<file path="src/rtl/shifter_pkg.sv">
// Shared types and constants for the one-hot pass-transistor shifter front-end.
package shifter_pkg;
   localparam int SH_WIDTH = 8;
   localparam int SH_AMT_W = 3;

   typedef enum logic [1:0] {IDLE, DRIVE, HOLD} seq_state_t;

   function automatic logic [SH_WIDTH-1:0] onehot8(input logic [SH_AMT_W-1:0] amt);
      logic [SH_WIDTH-1:0] v;
      v = '0;
      v[amt] = 1'b1;
      return v;
   endfunction
endpackage

</file>
<file path="src/rtl/onehot_decoder.sv">
// Combinational 3-to-8 one-hot decoder; all-zero output while en is low.
module onehot_decoder
   import shifter_pkg::*;
(
   input  logic                en,
   input  logic [SH_AMT_W-1:0] amt,
   output logic [SH_WIDTH-1:0] n
);
   assign n = en ? onehot8(amt) : '0;
endmodule

</file>
<file path="src/rtl/shift_amount_sequencer.sv">
// Request front-end for the one-hot-select shifter: drives D/N for SETTLE cycles,
// captures W, and returns the result over valid/ready.
module shift_amount_sequencer
   import shifter_pkg::*;
#(
   parameter int SETTLE = 1
) (
   input  logic                clk,
   input  logic                rst,
   input  logic                in_valid,
   output logic                in_ready,
   input  logic [SH_WIDTH-1:0] in_data,
   input  logic [SH_AMT_W-1:0] in_amt,
   output logic [SH_WIDTH-1:0] sh_d,
   output logic [SH_WIDTH-1:0] sh_n,
   input  logic [SH_WIDTH-1:0] sh_w,
   output logic                out_valid,
   input  logic                out_ready,
   output logic [SH_WIDTH-1:0] out_data,
   output logic                busy
);
   seq_state_t          state, state_nxt;
   logic [3:0]          cnt;
   logic [SH_AMT_W-1:0] amt_q;
   logic                accept, capture, consume;

   always_ff @(posedge clk or posedge rst) begin
      if (rst) state <= IDLE;
      else     state <= state_nxt;
   end

   always_comb begin
      state_nxt = state;
      in_ready  = 1'b0;
      case (state)
         IDLE: begin
            in_ready = 1'b1;
            if (in_valid) state_nxt = DRIVE;
         end
         DRIVE: begin
            if (cnt == 4'd0) state_nxt = HOLD;
         end
         HOLD: begin
            in_ready = out_ready;
            if (out_ready) state_nxt = in_valid ? DRIVE : IDLE;
         end
         default: state_nxt = IDLE;
      endcase
   end

   assign accept  = in_valid && in_ready;
   assign capture = (state == DRIVE) && (cnt == 4'd0);
   assign consume = (state == HOLD) && out_ready;
   assign busy    = (state == DRIVE);

   always_ff @(posedge clk or posedge rst) begin
      if (rst) begin
         sh_d      <= '0;
         amt_q     <= '0;
         cnt       <= '0;
         out_data  <= '0;
         out_valid <= 1'b0;
      end else begin
         if (accept) begin
            sh_d  <= in_data;
            amt_q <= in_amt;
            cnt   <= 4'(SETTLE - 1);
         end else if ((state == DRIVE) && (cnt != 4'd0)) begin
            cnt <= cnt - 4'd1;
         end
         if (capture) begin
            out_data  <= sh_w;
            out_valid <= 1'b1;
         end else if (consume) begin
            out_valid <= 1'b0;
         end
      end
   end

   // Select is decoded from state so reset forces N to zero without waiting for an edge.
   onehot_decoder u_dec (
      .en  (busy),
      .amt (amt_q),
      .n   (sh_n)
   );
endmodule

</file>
<file path="config.mk">
export PLATFORM = asap7
export DESIGN_NAME = shift_amount_sequencer
export DESIGN_NICKNAME = d
export VERILOG_FILES = /design/src/rtl/shifter_pkg.sv /design/src/rtl/onehot_decoder.sv /design/src/rtl/shift_amount_sequencer.sv
export SDC_FILE = /design/constraint.sdc
export NUM_CORES = 1
export LEC_CHECK = 0
export BUFFER_PORTS_ARGS = -buffer_cell BUFx4_ASAP7_75t_R
export CAP_MARGIN = 5
export CORE_MARGIN = 1
export CORE_UTILIZATION = 43
export CORNER = BC
export CTS_CLUSTER_DIAMETER = 25
export DETAILED_ROUTE_END_ITERATION = 8
export GPL_TIMING_DRIVEN = 0
export PLACE_DENSITY = 0.66
export RECOVER_POWER = 100
export SKIP_CTS_REPAIR_TIMING = 1
export SLEW_MARGIN = 20
export SYNTH_ARGS = -nofsm -noshare
export SYNTH_HDL_FRONTEND = slang
export SYNTH_SLANG_ARGS = --single-unit
</file>
<file path="constraint.sdc">
# times in ps, capacitances in fF
create_clock -name clk -period 448 [get_ports clk]
set_clock_uncertainty 20 [all_clocks]
set_input_delay 89.6 -clock clk [delete_from_list [all_inputs] [get_ports clk]]
set_output_delay 89.6 -clock clk [all_outputs]
set_load 5 [all_outputs]
</file>
==> metrics.yaml, run 1 <==
finalWirelength_um: 385
seqCellArea_um2: 9.856
netlist_area_um2: 19.51
placed_area_um2: 27.00
place_congestion: 0.5009
first_pass_iters: 2
hold_path_depth: 1
synth_common_cells: "INVx1, DFFASRHQNx1, AND4x1, OA21x2, OR2x2"
cp_max_fo: 10
max_freq_ghz: 3.361
synth_cells: 140
rr_endpoint: "state[1]"
fp-row-count: 24
endpoint_kind: "output pin"
ys_ff_latch: 26
grt-ovfl-total: 0
required_ps: 338
clock-sinks: 26
core_area_um2: 43.39
ant_nets: 0
root_buffer: "BUFx2"
p_sw_uw: 224.4
cts_made_buffers: 3
yosysSeqAreaShare_pct: 50.52
n_antenna_cell: 0
grt_pass1_vias: 1462
yosysMostFrequentCell: "INVx1"
clkSlewWorstSetupHoldPaths_ps: 31
cpLargestDelayFamily: "buffers and inverters"
finalInstanceArea_um2: 27.18
ios: 50
rrSetupSlack_ps: 250
crit_buf_inv: 3
port_buffers: 49
power_per_cell_area_nw_per_um2: 19750
synth-simple-area-share_pct: 21.90
fillers: 246
worstRegToRegCells: 4
grt_pass1_wl_um: 612
num_vias: 1502
fp.dieW_um: 8.735
grt_util_m4_pct: 2.252
maxCapViolCount: 0
m3WireLength_um: 185
crit_path_max_incr_delay_ps: 43
finalCritPeriodShare_pct: 66.42
status: "complete, no violations"
cpMostUsedCell: "AND3x1"
start_util_pct: 44.96
min_to: "out_valid"
r2r_start: "state[1]"
synth_comb_area_leader: "simple AND/OR/NAND/NOR gates"
busiest_layer: "M3"
via_per_inst: 5.647
switching_share_pct: 41.81
synthToLayoutAreaGrowth_pct: 39.31
min_from: "out_valid"
slew_violations: 0
final_core_util_pct: 62.63
ys_top_cells_by_area: "DFFASRHQNx1, INVx1, AND4x1"
drt_iter0_drc: 10
synth_xor_area_share_pct: 0.8221
hold_class: "reg -> reg"
htree_levels: 1
synth_ff_type: "DFFASRHQNx1"
cts_buffer_depth: 2
power.total_uw: 536.7
dr_wl_m4_um: 28
async_flop_share_pct: 100.0
power_frac_seq_pct: 32.5
startpoint_type: "flip-flop"
fin_crit_ps: 297.6
ys_types: 25
final_layout_size_suffix_gt1_share_pct: 39.91
clock_latency_ps: 37
wl_m2_um: 137
tns_ps: 0
wl_per_cell_um: 1.447
rsz0062_at_grt: "no"
cp_slowest_cell: "DFFASRHQNx1"
crit_arrival_ps: 188
drc_errors: 0
grt_usage_pct: 6.295
tightest_slew_ps: 159.0
setup_violations: 0
synth_compound_area_share_pct: 14.87
yosys_warnings: 1
path_cells: "BUFx2 > INVx1 > AND3x1 > AND3x1 > BUFx4"
synthAdderAreaFrac_pct: 0
syn_avg_cell_area_um2: 0.1393
critical_path_class: "reg -> out"
vdd_drop_max_v: 0.002827
dieArea_um2: 76.30
max_slew_margin_pct: 50.32
yosysTopAreaCell: "DFFASRHQNx1"
p_comb_share_pct: 59.0
yosysTopAreaCellShare_pct: 50.52
power.internal_uw: 312.3
cts_tree: "done"
die_h_um: 8.735
grt_max_degree: 27
final_nets: 242
grt_use_m2_pct: 12.15
hold_violations: 0
multi_input_area_um2: 7.319
clkPwrFrac_pct: 8.4
hpwlAfterDp_um: 305.2
leakagePower_nw: 14.21
grt.m3_usage_pct: 12.65
-- state kept, by name, indices dropped and copies added (netlist names) --
signal / count
amt_q: 3
cnt: 4
out_data: 8
out_valid: 1
sh_d: 8
state: 2
-- worst max path at each step --
stage	startpoint	to	slack (ps)	cells past startpoint
after global placement	out_ready	in_ready	187	3
final	state[0]	sh_n[5]	150	5
after detailed placement	out_ready	in_ready	187	3
after floorplan	state[0]	sh_n[0]	208	4
after CTS	state[0]	sh_n[5]	155	5
after global routing	state[0]	sh_n[0]	143	5
-- cell type report --
cell class	instances	area share, %
Sequential cell	26	36.27
Tap cell	48	5.150
Timing Repair Buffer	49	18.40
Buffer	7	2.146
Clock buffer	4	1.448
Inverter	34	5.472
Tie cell	26	4.185
Multi-Input combinational cell	72	26.93
-- power by group through the flow --
stage / Combinational [mW] / Clock [mW] / Sequential [mW]
floorplan: 0.238 / 0 / 0.175
global placement: 0.322 / 0 / 0.177
detailed placement: 0.324 / 0 / 0.178
CTS: 0.325 / 0.0464 / 0.175
global route: 0.328 / 0.0483 / 0.177
finish: 0.317 / 0.0452 / 0.175
-- cells in the final DEF (no fill, tap or decap) --
master | synthesis | layout
AND2x2 | 2 | 2
AND3x1 | 7 | 7
AND4x1 | 12 | 12
AO21x1 | 0 | 1
AO221x1 | 1 | 1
AOI21x1 | 8 | 8
BUFx2 | 2 | 9
BUFx4 | 0 | 49
BUFx6f | 3 | 1
BUFx8 | 0 | 1
DFFASRHQNx1 | 26 | 26
INVx1 | 34 | 34
NAND2x1 | 4 | 4
NAND3x1 | 1 | 1
NOR2x1 | 1 | 1
OA211x2 | 1 | 1
OA21x2 | 12 | 12
OAI21x1 | 2 | 2
OAI22x1 | 1 | 1
OR2x2 | 11 | 11
OR3x1 | 2 | 2
OR4x1 | 4 | 4
OR5x1 | 1 | 1
TIEHIx1 | 1 | 26
XNOR2x2 | 1 | 1
-- metal layers --
| layer | part of all wire, % | vias to the layer above |
|---|---|---|
| M7 | 0 | - |
| M6 | 0 | 0 |
| M5 | 8.6 | 0 |
| M4 | 7.3 | 37 |
| M3 | 48 | 86 |
| M2 | 36 | 797 |
| M1 | - | 582 |
-- metrics by stage --
| step | hold slack [ps] | cells | setup slack (ps) |
|---|---|---|---|
| floorplan | 17.09 | 165 | 207.6 |
| global placement | 18.30 | 262 | 187.0 |
| detailed placement | 18.39 | 262 | 186.7 |
| CTS | 18.46 | 266 | 155.0 |
| global route | 19.91 | 266 | 143.2 |
| finish | 18.47 | 266 | 150.4 |
-- logic make-up (layout without fill, tap and decap cells) --
family | Yosys count | after routing
XOR/XNOR | 1 | 1
flip-flops | 26 | 26
AO/OA/AOI/OAI | 26 | 26
other | 1 | 26
buffers and inverters | 41 | 94
AND/OR/NAND/NOR | 45 | 45
Note: power is estimated with default switching activity, not from simulation.
==> inputs of run 2 (changes only) <==
Settings changed: PLACE_DENSITY 0.66 to 0.69.
Clock period 448 ps to 260 ps, I/O delays scaled along.
==> run 2 against run 1 <==
  * First-iteration DRC count is 50% higher
  * Design area is 0.43% higher
  * Final cell count stayed put
  * Count of clock-buffer cells in the layout stayed put
  * Register-to-register slack worse by 190 ps
  * Total power is 74% higher
  * Worst setup slack worse by 140 ps
  * Sequential cell count stayed put
  * Non-clock buffer count stayed put
  * Hold slack worse by 7.9 ps
  * Critical path type unchanged
  * Critical endpoint is now sh_n[3]
  * Largest cell class unchanged
  * Highest routed layer unchanged
==> metrics.yaml, run 2 (synthesis results as in run 1) <==
grt_pass1_wl_um: 652  # +6.5%
placed_area_um2: 27.00  # unchanged
fin_crit_ps: 248.9
slew_violations: 0  # unchanged
critical_path_class: "reg -> out"
finalInstanceArea_um2: 27.29  # +0.43%
required_ps: 188  # -150 ps
ios: 50  # unchanged
cts_buffer_depth: 2  # unchanged
setup_violations: 0  # unchanged
hold_path_depth: 2  # +1
status: "complete, no violations"
finalWirelength_um: 387  # +0.52%
wl_m2_um: 135  # -1.5%
cp_max_fo: 10  # unchanged
clkSlewWorstSetupHoldPaths_ps: 33  # +2 ps
mostFrequentLayoutCell: "BUFx4"
rsz0062_at_grt: "no"
drt_iter0_drc: 15  # +5
fp-row-count: 24  # unchanged
clock-sinks: 26  # unchanged
cp_slowest_cell: "DFFASRHQNx1"
first_pass_iters: 3  # +1
final_layout_size_suffix_gt1_share_pct: 41.28  # +1.4 points
endpoint_kind: "output pin"
clock_latency_ps: 37  # about the same
path_cells: "BUFx6f > INVx2 > AND3x2 > AND3x1 > BUFx4"
crit_arrival_ps: 177  # -11 ps
htree_levels: 1  # unchanged
tightest_slew_ps: 160.6  # +1.622 ps
worstRegToRegCells: 4  # unchanged
final_nets: 242  # unchanged
n_antenna_cell: 0  # unchanged
grt_max_degree: 27  # unchanged
die_h_um: 8.735  # unchanged
start_util_pct: 44.96  # unchanged
dr_wl_m4_um: 25  # -11%
tns_ps: 0  # unchanged
maxCapViolCount: 0  # unchanged
max_slew_margin_pct: 49.81  # -0.51 points
fp.dieW_um: 8.735  # unchanged
max_freq_ghz: 4.018
m3WireLength_um: 196  # +5.9%
grt_usage_pct: 6.560  # +0.27 points
hpwlAfterDp_um: 307.9  # +0.88%
hold_class: "in -> reg"
grt_pass1_vias: 1486  # +1.6%
layout_common_cells: "BUFx4, INVx1, DFFASRHQNx1, TIEHIx1"
wl_per_cell_um: 1.455  # +0.52%
cts_made_buffers: 3  # unchanged
leakagePower_nw: 14.36  # +1.1%
grt-ovfl-total: 0  # unchanged
num_vias: 1462  # -2.7%
fillers: 255  # +3.7%
startpoint_type: "flip-flop"
root_buffer: "BUFx2"
core_area_um2: 43.39  # unchanged
finalCritPeriodShare_pct: 95.72
hold_violations: 0  # unchanged
drc_errors: 0  # unchanged
port_buffers: 49  # unchanged
cts_tree: "done"
dieArea_um2: 76.30  # unchanged
place_congestion: 0.4926  # -1.7%
reg_top3: "out_data: 8 flops, sh_d: 8 flops, cnt: 4 flops"
synthToLayoutAreaGrowth_pct: 39.91
power_per_cell_area_nw_per_um2: 34180  # +73%
via_per_inst: 5.496  # -2.7%
crit_path_max_incr_delay_ps: 47  # +5 ps
vdd_drop_max_v: 0.005103  # +81%
ant_nets: 0  # unchanged
==> run 2: changes by cell type in the layout (fill, tap and decap cells not counted) <==
cell / delta
AND3x2: +1
AO21x1: -1
INVx2: +1
AND3x1: -1
BUFx2: -1
INVx1: -1
BUFx6f: +1
AO21x2: +1
==> run 2: report_power, final <==
group / switching [mW] / internal [mW]
Combinational: 0.289 / 0.263
Sequential: 0.0542 / 0.248
Clock: 0.0454 / 0.0332
Total: 0.389 / 0.544
==> run 2: worst paths after layout <==
check | slack, ps | from | endpoint
setup reg to reg | 62 | state[1] | state[1]
hold reg to reg | 18 | out_valid | out_valid
hold / removal | 11 | in_data[5] | sh_d[5]
max in group asynchronous | 156 | rst | cnt[1]
min in group asynchronous | 35 | rst | sh_d[2]
setup / recovery | 11 | state[0] | sh_n[3]
==> run 2: routing by layer <==
| metal | GRT usage, % | share of wire [%] |
|---|---|---|
| M4 | 2.252 | 6.5 |
| M3 | 13.72 | 51 |
| M5 | 3.311 | 7.5 |
| M7 | 0 | 0 |
| M6 | 0 | 0 |
| M2 | 12.73 | 35 |
==> run 2: cell type report <==
| class | count | area [um^2] | area share, % |
|---|---|---|---|
| inverter | 34 | 1.502 | 5.502 |
| tap | 48 | 1.400 | 5.128 |
| clock buffer | 4 | 0.3937 | 1.442 |
| sequential | 26 | 9.856 | 36.11 |
| tie | 26 | 1.137 | 4.167 |
| timing repair buffer | 49 | 5.001 | 18.32 |
| buffer | 7 | 0.6561 | 2.404 |
| multi-input combinational | 72 | 7.348 | 26.92 |
==> run 2: critical path: cells and delay by family, from the launching register on <==
| family | cells | cell delay, ps |
|---|---|---|
| AND/OR/NAND/NOR | 2 | 43 |
| flip-flops | 1 | 47 |
| buffers and inverters | 3 | 48 |
==> run 2: stage by stage <==
| step | utilization [%] | instances | worst slack [ps] | hold slack (ps) | total power, mW |
|---|---|---|---|---|---|
| finish | 62.90 | 266 | 11.14 | 10.58 | 0.9330 |
| global route | 62.90 | 266 | 4.637 | 8.552 | 0.9632 |
| CTS | 63.14 | 266 | 4.687 | 10.92 | 0.9423 |
| detailed placement | 62.23 | 262 | 50.64 | 18.46 | 0.8669 |
| global placement | 62.23 | 262 | 52.82 | 18.28 | 0.8603 |
| floorplan | - | 165 | 57.18 | 17.09 | 0.7114 |
